$ cat src/rtl/mipi_pkg.sv
// Shared constants and types for the MIPI D-PHY lane merger.
// Latency: n/a (definitions only).
// Backpressure: n/a (definitions only).
// Contents: SYNC_BYTE (HS leader-sequence sync pattern) and state_t (merger FSM states).
package mipi_pkg;

  localparam logic [7:0] SYNC_BYTE = 8'hB8;

  typedef enum logic [1:0] {
    IDLE     = 2'd0,
    HUNT     = 2'd1,
    STREAM   = 2'd2,
    WAIT_END = 2'd3
  } state_t;

endpackage

$ cat src/rtl/mipi_skew_fifo.sv
// Per-lane skew buffer absorbing inter-lane sync offset.
// Latency: pushed byte is visible on dout the cycle after the push edge; dout is the live head.
// Backpressure: none; a push while full is accepted only if a pop happens in the same cycle.
// Ports: clk, rst (async, active-high), flush (sync clear), push/din, pop, dout, full, empty.
module mipi_skew_fifo #(
  parameter int DEPTH = 4,
  parameter int WIDTH = 8
) (
  input  logic             clk,
  input  logic             rst,
  input  logic             flush,
  input  logic             push,
  input  logic [WIDTH-1:0] din,
  input  logic             pop,
  output logic [WIDTH-1:0] dout,
  output logic             full,
  output logic             empty
);

  localparam int AW = (DEPTH > 1) ? $clog2(DEPTH) : 1;
  localparam int CW = $clog2(DEPTH + 1);

  logic [WIDTH-1:0] mem [DEPTH];
  logic [AW-1:0]    wr_ptr;
  logic [AW-1:0]    rd_ptr;
  logic [CW-1:0]    count;
  logic             do_push;
  logic             do_pop;

  // Pointers wrap explicitly so DEPTH need not be a power of two.
  function automatic logic [AW-1:0] ptr_next(input logic [AW-1:0] p);
    return (p == AW'(DEPTH - 1)) ? '0 : p + 1'b1;
  endfunction

  assign empty   = (count == '0);
  assign full    = (count == CW'(DEPTH));
  assign do_pop  = pop && !empty;
  // A full FIFO still takes a byte when the head leaves in the same cycle.
  assign do_push = push && (!full || do_pop);
  assign dout    = mem[rd_ptr];

  always_ff @(posedge clk) begin
    if (do_push) mem[wr_ptr] <= din;
  end

  always_ff @(posedge clk or posedge rst) begin
    if (rst) begin
      wr_ptr <= '0;
      rd_ptr <= '0;
      count  <= '0;
    end else if (flush) begin
      wr_ptr <= '0;
      rd_ptr <= '0;
      count  <= '0;
    end else begin
      if (do_push) wr_ptr <= ptr_next(wr_ptr);
      if (do_pop)  rd_ptr <= ptr_next(rd_ptr);
      case ({do_push, do_pop})
        2'b10:   count <= count + 1'b1;
        2'b01:   count <= count - 1'b1;
        default: count <= count;
      endcase
    end
  end

endmodule

$ cat src/rtl/mipi_lane_merger.sv
// Aligns LANES D-PHY byte streams on SYNC_BYTE and merges them into one word per cycle.
// Latency: byte sampled at edge k appears on out_data after edge k+2 (zero skew).
// Backpressure: none; overflow or skew timeout pulses err_skew and drops the burst.
// Ports: clk, rst (async, active-high), lane_data/lane_valid in; out_data/out_valid/out_sop,
//        burst_done, err_skew out (all registered).
module mipi_lane_merger
  import mipi_pkg::*;
#(
  parameter int LANES    = 4,
  parameter int MAX_SKEW = 3
) (
  input  logic               clk,
  input  logic               rst,
  input  logic [LANES*8-1:0] lane_data,
  input  logic [LANES-1:0]   lane_valid,
  output logic [LANES*8-1:0] out_data,
  output logic               out_valid,
  output logic               out_sop,
  output logic               burst_done,
  output logic               err_skew
);

  localparam int DEPTH = MAX_SKEW + 1;
  localparam int CW    = $clog2(MAX_SKEW + 1);

  // Inputs are registered once; all decisions use the registered copy.
  logic [LANES*8-1:0] in_data_q;
  logic [LANES-1:0]   in_vld_q;
  state_t             state;
  logic [LANES-1:0]   synced;
  logic [CW-1:0]      skew_cnt;
  logic               sop_pend;

  logic [LANES-1:0]   new_sync;
  logic [LANES-1:0]   push;
  logic [LANES-1:0]   ovf;
  logic [LANES-1:0]   full;
  logic [LANES-1:0]   empty;
  logic [LANES*8-1:0] head;
  logic               live;
  logic               pop;
  logic               flush;
  logic               overflow;
  logic               all_synced_nxt;
  logic               hunt_timeout;
  logic               stream_end;

  assign live = (state != WAIT_END);

  for (genvar i = 0; i < LANES; i++) begin : g_lane
    logic [7:0] byte_q;
    assign byte_q      = in_data_q[8*i +: 8];
    assign new_sync[i] = live && !synced[i] && in_vld_q[i] && (byte_q == SYNC_BYTE);
    // Overflow only when full and the head is not leaving this cycle.
    assign ovf[i]      = live && synced[i] && in_vld_q[i] && full[i] && !pop;
    assign push[i]     = live && synced[i] && in_vld_q[i] && !ovf[i];

    mipi_skew_fifo #(
      .DEPTH (DEPTH),
      .WIDTH (8)
    ) u_fifo (
      .clk   (clk),
      .rst   (rst),
      .flush (flush),
      .push  (push[i]),
      .din   (byte_q),
      .pop   (pop),
      .dout  (head[8*i +: 8]),
      .full  (full[i]),
      .empty (empty[i])
    );
  end

  assign overflow       = |ovf;
  assign all_synced_nxt = &(synced | new_sync);
  assign pop            = (state == STREAM) && !(|empty);
  assign stream_end     = (state == STREAM) && !(|in_vld_q) && (|empty);
  // Counter would reach MAX_SKEW this edge while a lane is still missing.
  assign hunt_timeout   = (state == HUNT) && !all_synced_nxt && (skew_cnt == CW'(MAX_SKEW - 1));
  assign flush          = (state == WAIT_END) || stream_end || overflow || hunt_timeout;

  always_ff @(posedge clk or posedge rst) begin
    if (rst) begin
      in_data_q  <= '0;
      in_vld_q   <= '0;
      state      <= IDLE;
      synced     <= '0;
      skew_cnt   <= '0;
      sop_pend   <= 1'b0;
      out_data   <= '0;
      out_valid  <= 1'b0;
      out_sop    <= 1'b0;
      burst_done <= 1'b0;
      err_skew   <= 1'b0;
    end else begin
      in_data_q  <= lane_data;
      in_vld_q   <= lane_valid;
      out_valid  <= pop;
      out_sop    <= pop && sop_pend;
      burst_done <= 1'b0;
      err_skew   <= 1'b0;
      if (pop) begin
        out_data <= head;
        sop_pend <= 1'b0;
      end

      case (state)
        IDLE: begin
          synced   <= new_sync;
          skew_cnt <= '0;
          if (all_synced_nxt) begin
            state    <= STREAM;
            sop_pend <= 1'b1;
          end else if (|new_sync) begin
            state <= HUNT;
          end
        end

        HUNT: begin
          synced   <= synced | new_sync;
          skew_cnt <= skew_cnt + 1'b1;
          if (overflow || hunt_timeout) begin
            err_skew <= 1'b1;
            synced   <= '0;
            state    <= WAIT_END;
          end else if (all_synced_nxt) begin
            state    <= STREAM;
            sop_pend <= 1'b1;
          end
        end

        STREAM: begin
          if (overflow) begin
            err_skew <= 1'b1;
            synced   <= '0;
            state    <= WAIT_END;
          end else if (stream_end) begin
            burst_done <= 1'b1;
            synced     <= '0;
            state      <= IDLE;
          end
        end

        WAIT_END: begin
          synced   <= '0;
          skew_cnt <= '0;
          if (!(|in_vld_q)) state <= IDLE;
        end

        default: state <= IDLE;
      endcase
    end
  end

endmodule

$ cat config.mk
export PLATFORM = asap7
export DESIGN_NAME = mipi_lane_merger
export DESIGN_NICKNAME = d
export VERILOG_FILES = /design/src/rtl/mipi_pkg.sv /design/src/rtl/mipi_skew_fifo.sv /design/src/rtl/mipi_lane_merger.sv
export SDC_FILE = /design/constraint.sdc
export NUM_CORES = 1
export LEC_CHECK = 0
export BUFFER_PORTS_ARGS = -buffer_cell BUFx2_ASAP7_75t_R
export CORE_ASPECT_RATIO = 1.2
export CORE_MARGIN = 1.5
export CORE_UTILIZATION = 60
export CORNER = WC
export DETAILED_ROUTE_END_ITERATION = 6
export MAX_ROUTING_LAYER = M5
export PLACE_DENSITY = 0.83
export SLEW_MARGIN = 20
export SYNTH_ARGS = -nofsm -noshare
export SYNTH_HDL_FRONTEND = slang
export SYNTH_SLANG_ARGS = --single-unit
$ cat constraint.sdc
# times in ps, capacitances in fF
create_clock -name clk -period 765 [get_ports clk]
set_input_delay 114.75 -clock clk [delete_from_list [all_inputs] [get_ports clk]]
set_output_delay 114.75 -clock clk [all_outputs]
set_load 0.5 [all_outputs]
* Yosys cells after proc, flatten, opt, wreduce, memory -nomap -nowiden *
Memory sizes are Yosys's and may differ from the RTL's. A register that Yosys moved wholly into a read port is not among the register bits.
Index checks and enable logic that the tools add are counted.

word-level totals
  output and inout bits = 36
  bits of input ports = 38
  bits in registers = 77
  latch bits = 0
  bits in writable memories = 128
  bits in read-only memories = 0
  memories kept = 4
  logic and storage cells = 239

memory list
  name                  words  bits a word  rd ports  clocked after Yosys merged registers in  wr ports  RTL line              text
  g_lane[0].u_fifo.mem  4      8            1         1                                        1         mipi_skew_fifo.sv:23  logic [WIDTH-1:0] mem [DEPTH];
  g_lane[1].u_fifo.mem  4      8            1         1                                        1         mipi_skew_fifo.sv:23
  g_lane[2].u_fifo.mem  4      8            1         1                                        1         mipi_skew_fifo.sv:23
  g_lane[3].u_fifo.mem  4      8            1         1                                        1         mipi_skew_fifo.sv:23

cells by class
  shift-type cells = 0
  $mul = 0
  muxes and demuxes = 63
  bitwise logic cells = 1
  order comparisons = 0
  reduce and logical (&&, ||, !) cells = 99
  add/subtract/negate cells = 17
  eq/ne operators = 33
  div/mod/pow operators = 0

operator list
  kind                   count
  $mux W2                31
  $logic_and A1 B1 Y1    46
  $eq A8 B8 Y1 const B   4
  $eq A2 B2 Y1 const B   15
  $pmux W3 S2            4
  $logic_not A1 Y1       20
  $add A2 B1 Y2 const B  9
  $reduce_bool A2 Y1     9
  $mux W1                16
  $pmux W4 S4            1
  $reduce_or A4 Y1       4
  $add A3 B1 Y3 const B  4
  $eq A3 B3 Y1 const B   4
  $logic_not A3 Y1       4
  $mux W3                4
  $mux W4                3
  $reduce_bool A3 Y1     4
  $sub A3 B1 Y3 const B  4
  $eq A2 B1 Y1 const B   5
  $logic_or A1 B1 Y1     8
  $pmux W2 S4            1
  $reduce_and A4 Y1      2
  $ne A3 B3 Y1 const B   2
  $ne A2 B2 Y1 const B   2
  6 further kinds        7

* Logic depth before layout (Yosys ltp) *
Gate-level depths: netlist of the first run.

  depth in word-level cells = 12
  depth in mapped cells = 11
  gate-level depth less buffers = 7

* Hierarchy *
Synthesis of the first run repeated with hierarchy kept, for this count alone.

unflattened totals
  cells, all modules = 1,227
  area total of the unflattened synthesis = 165.162 um^2

modules (own cells, without submodules)
  module            seq. area each (um^2)  area each (um^2)  instances  cells each
  mipi_skew_fifo    11.985                 28.708            4          224
  mipi_lane_merger  30.705                 50.330            1          331

* Worst setup path before layout of the first run *
Ideal clock, no wire load.

  kind = reg-to-reg
  from = reg g_lane[2].u_fifo.count[0]
  to = reg g_lane[1].u_fifo.wr_ptr[1]
  data arrival time = 533.3 ps
  slack = 197.4 ps
  buffers on the path = 2
  period minus slack after synthesis = 567.6 ps
  data required time = 730.7 ps
  library setup time = 34.3 ps
  cell stages (with the launch flop) = 10
  cell sequence = DFFASRHQNx1 AO33x2 OR4x1 AND2x2 AO22x2 AOI21x1 AND3x1 BUFx6f BUFx12f AND3x4

on the way
  cells in the longest elaborated chain, start to end = 10
  elaborated cells between the ends (all ways) = 23
  classes of those cells = eq/ne: 1; mux: 1; reduce/logical: 21

RTL lines
  what                                                       RTL line                                        text
  from (decl)                                                mipi_skew_fifo.sv:26                            logic [CW-1:0] count;
  from (signal assigned)                                     mipi_skew_fifo.sv:59                            2'b10: count <= count + 1'b1;
  from (signal assigned)                                     mipi_skew_fifo.sv:60                            2'b01: count <= count - 1'b1;
  from (signal assigned)                                     mipi_skew_fifo.sv:61                            default: count <= count;
  $logic_not A3 Y1                                           mipi_skew_fifo.sv:35                            assign empty = (count == '0);
  $reduce_or A4 Y1                                           mipi_lane_merger.sv:76, mipi_lane_merger.sv:77
  $logic_not A1 Y1                                           mipi_lane_merger.sv:76                          assign pop = (state == STREAM) && !(|empty);
  $logic_and A1 B1 Y1                                        mipi_lane_merger.sv:76
  $logic_not A1 Y1                                           mipi_lane_merger.sv:55                          assign ovf[i] = live && synced[i] && in_vld_q[i] && full[i] && !pop;
  $logic_and A1 B1 Y1                                        mipi_lane_merger.sv:55
  $reduce_or A4 Y1 or $logic_not A1 Y1 (tied branches)       mipi_lane_merger.sv:74, mipi_lane_merger.sv:56
  $logic_or A1 B1 Y1 or $logic_and A1 B1 Y1 (tied branches)  mipi_lane_merger.sv:80, mipi_lane_merger.sv:56
  $logic_or A1 B1 Y1 or $logic_and A1 B1 Y1 (tied branches)  mipi_lane_merger.sv:80, mipi_skew_fifo.sv:39
  $mux W2 or $reduce_bool A2 Y1 (tied branches)              n/a
  to (signal assigned)                                       mipi_skew_fifo.sv:56                            if (do_push) wr_ptr <= ptr_next(wr_ptr);
  to (decl)                                                  mipi_skew_fifo.sv:24                            logic [AW-1:0] wr_ptr;

Parallel ways exist; a longest one is shown, timed or not.
A chain may end at the register's enable or synchronous reset.

* Final worst setup path of the first run *
  from = reg g_lane[2].u_fifo.count[0]
  to = reg g_lane[0].u_fifo.wr_ptr[1]

on the way
  cells in the longest elaborated chain, start to end = 10
  elaborated cells between the ends (all ways) = 23
  classes of those cells = eq/ne: 1; mux: 1; reduce/logical: 21

RTL lines
  what                                                       RTL line
  $logic_not A3 Y1                                           mipi_skew_fifo.sv:35
  $reduce_or A4 Y1                                           mipi_lane_merger.sv:76, mipi_lane_merger.sv:77
  $logic_not A1 Y1                                           mipi_lane_merger.sv:76
  $logic_and A1 B1 Y1                                        mipi_lane_merger.sv:76
  $logic_not A1 Y1                                           mipi_lane_merger.sv:55
  $logic_and A1 B1 Y1                                        mipi_lane_merger.sv:55
  $reduce_or A4 Y1 or $logic_not A1 Y1 (tied branches)       mipi_lane_merger.sv:74, mipi_lane_merger.sv:56
  $logic_or A1 B1 Y1 or $logic_and A1 B1 Y1 (tied branches)  mipi_lane_merger.sv:80, mipi_lane_merger.sv:56
  $logic_or A1 B1 Y1 or $logic_and A1 B1 Y1 (tied branches)  mipi_lane_merger.sv:80, mipi_skew_fifo.sv:39
  $mux W2 or $reduce_bool A2 Y1 (tied branches)              n/a
  to (signal assigned)                                       mipi_skew_fifo.sv:56
  to (decl)                                                  mipi_skew_fifo.sv:24

Parallel ways exist; a longest one is shown, timed or not.

==> flow_summary_export.csv, run 1 <==
group,metric,value,unit
pwr,powerDensity,3203,nW/um2
clock_network,h-tree-depth,1,
clock_network,cts_tree,"built",
global_route,grt_pass1_vias,9674,
routing,drc,0,
yosys,yosysSeqAreaShare,0.4911,
sta,max_clock_freq,1.479,GHz
sta,finalHoldViolCount,0,
critical_path,arrival,784,ps
clock_network,cts_buffers,28,
sta,fin_crit_sh,0.8841,
yosys,synth_cell_types,38,
sta,finalCriticalPeriod,676.3,ps
sta,worst_slew_pin_slew,244.8,ps
final_layout,area_growth,13.67,%
pwr,p_leak,2350,nW
critical_path,rr_worst_depth,8,
clock_network,cts_resized,0,
routing,via_per_inst,6.799,
sta,finClkSkew,12.85,ps
worst_hold_path,hp-class,"in -> async",
critical_path,slowest_delay,125,ps
pwr,ir_worst_vdd,1045,uV
sta,rsz0062_at_grt,"false",
critical_path,path_max_fanout,18,
yosys,synth_area_per_cell,0.1420,um2
yosys,yosys.area.top_type,"DFFASRHQNx1",
critical_path,worst_ep_required_time,873,ps
die,initial_utilization,0.6144,
yosys,netlist.area_leader.share,0.2580,
routing,drtPass1Iterations,4,
routing,wire_per_inst,1.822,um
global_route,grt_pass1_wl,4.557,mm
critical_path,critPathKind,"reg -> reg",
final_layout,diodes,0,
critical_path,cpMaxStageDelayCell,"DFFASRHQNx1",
routing,postRouteAntennaNets,0,
yosys,async_flop_share,0.4599,
global_route,grt_max_degree,57,
critical_path,reg2reg_from,"g_lane[2].u_fifo.count[0]",
yosys,yosysWarnings,1,
critical_path,reg2reg_slack,89,ps
yosys,yosys_most_used_dff,"DFFHQNx1",
outcome,outcome,"finished, final reports clean",
yosys,synth_area,160.1,um2
global_route,grt_use_total,0.1165,
clock_network,cts_root_buf,"BUFx4",
place,gp_congestion,0.6387,
yosys,yosysMostFrequentCell,"INVx1",
critical_path,path_cells,"AO33x2 -> OR4x1 -> AND2x2 -> AO22x2 -> AOI21x1 -> AND3x1 -> BUFx3 -> AND3x4",
die,die_h,20.90,um
die,core_region_area,260.6,um2
routing,routed_wl,2.760,mm
place,dp_hpwl,1.896,mm
yosys,yosys-top-cells-count,"INVx1 (164), NAND2x1 (161), DFFHQNx1 (128)",
critical_path,cp-end-kind,"flip-flop",
final_layout,drive_gt1_frac,0.3646,
final_layout,fill_cells,1336,
final_layout,nets,1401,
run,cap_viol_max_count,0,
die,ios,74,
die,dieArea,374.3,um2
place,io_buffers,73,
pwr,power,0.5831,mW
global_route,overflow,0,
yosys,synth-seq-cells,237,
clock_network,cts_sinks,237,
clock_network,clkLatencyLatePin,146,ps
clock_network,cts_buffer_depth,3,
sta,finalSetupViolCount,0,
yosys,synth.top_cells.by_area,"DFFASRHQNx1 (26%), DFFHQNx1 (23%), NAND2x1 (8.8%), OA21x2 (7.8%), OA211x2 (4.7%)",
place,place_inst,1389,
die,die_w,17.91,um
die,row_count,65,
yosys,syn_inst,1128,
clock_network,clk_pin_slew,24,ps
sta,setup-tns-final,0,ps
sta,slew_violations,0,
routing,drt_iter0_markers,238,
routing,vias,10301,
sta,timing.slew.headroom,0.2349,
critical_path,startpoint_type,"flip-flop",
critical_path,r2r_end,"g_lane[0].u_fifo.wr_ptr[1]",
final_layout,final_cells,1515,
flip-flops by register name (all words and copies together), names as in the netlist:
name,cells
state,2
g_lane.u_fifo.rd_ptr,8
burst_done,1
err_skew,1
g_lane.u_fifo.mem,128
out_sop,1
g_lane.u_fifo.count,12
sop_pend,1
in_data_q,32
out_data,32
skew_cnt,2
out_valid,1
g_lane.u_fifo.wr_ptr,8
in_vld_q,4
synced,4
critical path: cells and delay by family (launching register included):
kind,cells,cell delay [ps]
compound gates,3,168
buf+inv,1,66
flops,1,125
simple gates,4,273
power by group:
part	switching, mW	total [mW]	leakage, nW	internal (mW)
sequential	0.0100	0.265	644	0.254
combinational	0.0416	0.0767	1570	0.0336
clock	0.0977	0.241	138	0.143
metrics by stage:
stage	utilization	area [um2]	hold WS [ps]	setup WS, ps
after floorplan	-	164.9	75.58	136.8
after CTS	0.6974	181.8	16.35	95.18
final	0.6984	182.0	14.65	88.67
after global routing	0.6984	182.0	10.60	75.04
after detailed placement	0.6481	168.9	78.19	107.2
after global placement	0.6481	168.9	77.26	115.9
how the worst max path moves through the flow:
stage	start	to	slack [ps]	cells past startpoint
2_1_floorplan	rst	burst_done	137	1
3_3_place_gp	g_lane[2].u_fifo.count[0]	g_lane[0].u_fifo.wr_ptr[1]	116	8
3_5_place_dp	g_lane[2].u_fifo.count[0]	g_lane[0].u_fifo.wr_ptr[1]	107	8
4_1_cts	g_lane[2].u_fifo.count[0]	g_lane[0].u_fifo.wr_ptr[1]	95	8
5_1_grt	g_lane[2].u_fifo.count[0]	g_lane[0].u_fifo.wr_ptr[1]	75	8
6_report	g_lane[2].u_fifo.count[0]	g_lane[0].u_fifo.wr_ptr[1]	89	8
metal layers:
metal  up-vias  GRT usage  wire, um
M4          87    0.01920       250
M3         512     0.1938      1422
M1        4062          -         -
M5           0    0.01846        81
M2        5640     0.2016      1007
M7           -          -         0
M6           0          -         0
layout by cell type, fill, tap and decap left out, types with 24 or more instances in the layout:
cell type	count
AOI21x1	51
TIEHIx1	109
DFFASRHQNx1	109
AO21x1	47
AND3x1	27
OA21x2	122
NAND2x1	161
DFFHQNx1	128
OR3x1	24
BUFx2	166
INVx1	162
OA211x2	65
AND2x2	44
BUFx8	29
logic make-up (layout without fill, tap and decap cells):
family                 Yosys count  in the layout  synth area share
AND/OR/NAND/NOR                331            331            0.1927
flip-flops                     237            237            0.4911
buffers and inverters          228            377           0.08349
AO/OA/AOI/OAI                  313            313            0.2144
XOR/XNOR                        18             18           0.01803
other                            1            109         0.0002731
final cells by class:
type	instances	area, um2	area share
Inverter	165	7.290	0.04005
Tap cell	130	3.791	0.02083
Timing Repair Buffer	160	11.84	0.06504
Tie cell	109	4.768	0.02619
Clock buffer	52	7.611	0.04181
Multi-Input combinational cell	662	68.07	0.3740
Sequential cell	237	78.64	0.4321
what timing repair did:
action	CTS	global route
endpoints found under the hold margin	36	0
hold buffers	72	0
endpoints found under the setup margin	0	0
setup buffers	0	0
Power figures use the tool's default switching activity.
==> inputs of run 2 (changes only) <==
--- a/config.mk
+++ b/config.mk
@@ -16,4 +16,6 @@
 export SLEW_MARGIN = 20
 export SYNTH_ARGS = -nofsm -noshare
 export SYNTH_HDL_FRONTEND = slang
+export SYNTH_HIERARCHICAL = 1
+export SYNTH_MINIMUM_KEEP_SIZE = 0
 export SYNTH_SLANG_ARGS = --single-unit
==> run 2 against run 1 <==
  * Sequential power decreased by 4%
  * Cell count increased by 6.4%
  * Count of clock-buffer cells in the layout shrank 1
  * Utilization shrank 0.50 points
  * Critical endpoint is now g_lane[0].u_fifo/wr_ptr[1]
  * Highest routed layer unchanged
==> flow_summary_export.csv, run 2 <==
group,metric,value,unit
worst_hold_path,hp-class,"in -> reg",
yosys,synth-seq-cells,237,
clock_network,cts_setup_buffers,0,
run,cap_viol_max_count,0,
yosys,yosys.area.top_type,"DFFASRHQNx1",
place,placed_area,173.6,um2
die,ios,74,
critical_path,arrival,827,ps
routing,via_per_inst,7.001,
sta,timing.final.ws_setup,53.25,ps
routing,drc,0,
yosys,yosys_most_used_dff,"DFFHQNx1",
yosys,netlist.area_leader.share,0.2502,
clock_network,h-tree-depth,1,
final_layout,final_cells,1612,
sta,setup-tns-final,0,ps
routing,vias,11285,
yosys,synth_area_per_cell,0.1346,um2
critical_path,cpMostUsedCell,"OA211x2",
routing,postRouteAntennaNets,0,
yosys,yosysMostFrequentCell,"INVx1",
routing,drt_iter0_markers,320,
critical_path,critPathKind,"reg -> reg",
sta,finalHoldViolCount,0,
clock_network,cts_buffer_depth,3,
pwr,p_leak,2346,nW
final_layout,post-route-util,0.6934,
sta,finClkSkew,14.33,ps
final_layout,final_cell_mix,"INVx1 (186), BUFx2 (186), AO21x1 (145), DFFHQNx1 (128)",
final_layout,reg_top3,"g_lane.u_fifo/mem x128, in_data_q x32, out_data x32",
place,place_inst,1485,
final_layout,area_growth,13.12,%
yosys,synth.top_cells.by_area,"DFFASRHQNx1 (25%), DFFHQNx1 (23%), AO21x1 (7.7%), OA21x2 (6.7%), NAND2x1 (5.5%)",
critical_path,startpoint_type,"flip-flop",
final_layout,diodes,0,
pwr,ir_worst_vdd,1684,uV
critical_path,critPathBufInv,1,
die,die_w,18.15,um
place,io_buffers,73,
global_route,grt_pass1_wl,4.961,mm
global_route,grt_pass1_vias,10386,
global_route,grt-busiest-layer,"M2",
yosys,async_flop_share,0.4599,
final_layout,nets,1496,
critical_path,reg2reg_from,"g_lane[2].u_fifo/count[1]",
critical_path,crit_family,"simple AND/OR/NAND/NOR gates",
clock_network,cts_tree,"built",
place,place_ws,66.29,ps
place,dp_hpwl,2.121,mm
die,initial_utilization,0.6130,
global_route,grt_max_degree,62,
yosys,synth_cell_types,38,
critical_path,path_max_fanout,20,
yosys,synth_area,165.2,um2
clock_network,cts_buffers,28,
critical_path,cpMaxStageDelayCell,"DFFASRHQNx1",
sta,slew_violations,0,
clock_network,clk_pin_slew,24,ps
final_layout,final_area,186.8,um2
place,gp_congestion,0.6238,
worst_hold_path,hold_start,"lane_data[29]",
sta,fin_crit_sh,0.9304,
routing,drtPass1Iterations,4,
final_layout,regMostFlops,"g_lane.u_fifo/mem",
routing,wire_per_inst,1.906,um
critical_path,path_cells,"AND3x1 -> OR4x1 -> OR3x1 -> INVx3 -> OA211x2 -> OA211x2 -> NAND2x2 -> AND3x2",
sta,rsz0062_at_grt,"false",
clock_network,clkLatencyLatePin,148,ps
yosys,syn_inst,1227,
pwr,powerDensity,3003,nW/um2
die,dieArea,384.2,um2
sta,finalSetupViolCount,0,
critical_path,cp-end-kind,"flip-flop",
sta,finalCriticalPeriod,711.7,ps
die,row_count,66,
global_route,grt_use_m3,0.2097,
die,core_region_area,269.4,um2
global_route,overflow,0,
final_layout,largest_reg_flops,128,
outcome,outcome,"finished, final reports clean",
clock_network,cts_root_buf,"BUFx4",
pwr,power,0.5611,mW
sta,worst_slew_pin_slew,225.3,ps
critical_path,crit_path_start,"g_lane[2].u_fifo/count[1]",
global_route,use_m4,0.01917,
critical_path,reg2reg_slack,53,ps
routing,routed_wl,3.072,mm
global_route,grt_use_total,0.1243,
sta,hold-worst-slack,17.99,ps
sta,max_clock_freq,1.405,GHz
yosys,yosysSeqAreaShare,0.4762,
global_route,m2_usage,0.2162,
sta,timing.slew.headroom,0.2961,
yosys,yosys-top-cells-count,"INVx1 (188), AO21x1 (145), DFFHQNx1 (128)",
final_layout,drive_gt1_frac,0.3277,
critical_path,slowest_delay,130,ps
yosys,yosysWarnings,36,
die,die_h,21.17,um
clock_network,cts_sinks,237,
clock_network,cts_resized,0,
critical_path,worst_ep_required_time,880,ps
-- run 2: what timing repair did --
item	CTS	global route
hold buffers	72	1
setup endpoints to repair	0	0
endpoints found under the hold margin	36	12
-- run 2: layout make-up --
type / instances / area (um2)
Tap cell: 132 / 3.849
Clock inverter: 1 / 0.07290
Fill cell: 1399 / 82.61
Multi-Input combinational cell: 719 / 70.84
Inverter: 192 / 8.529
Tie cell: 109 / 4.768
Timing Repair Buffer: 171 / 12.96
Clock buffer: 51 / 7.159
Sequential cell: 237 / 78.64
-- run 2: cell families (layout without fill, tap and decap cells) --
logic type      count (synthesis)  after routing  share of synthesized area
simple gates                  349            349                     0.1979
other cells                     5            109                   0.001324
compound gates                358            358                     0.2194
flops                         237            237                     0.4762
buf+inv                       266            415                    0.09357
xor+xnor                       12             12                    0.01165
-- run 2: where the power goes --
part	total, mW	switching [mW]	internal, mW
Combinational	0.0744	0.0418	0.0311
Clock	0.233	0.0978	0.135
Sequential	0.254	0.00421	0.249
Total	0.561	0.144	0.415
-- run 2: path summary, 6_finish.rpt --
kind | endpoint | depth (start not counted)
min in group asynchronous | out_data[19] | 3
max in group asynchronous | out_data[22] | 6
max reg2reg | g_lane[0].u_fifo/wr_ptr[1] | 8
min reg2reg | out_sop | 1
max | g_lane[0].u_fifo/wr_ptr[1] | 8
min | in_data_q[29] | 3
-- run 2: worst register-to-register path, stage by stage, from the launching register on --
cell         delay, ps
DFFASRHQNx1        130
AND3x1              69
OR4x1               41
OR3x1               57
INVx3               49
OA211x2             91
OA211x2            125
NAND2x2             66
AND3x2              53
-- run 2: metal layers --
layer	vias up	wire length [um]	share of wire
M3	602	1629	0.53
M6	0	0	0
M7	-	0	0
M2	6215	1113	0.36
M1	4389	-	-
M5	0	67	0.022
M4	79	261	0.085
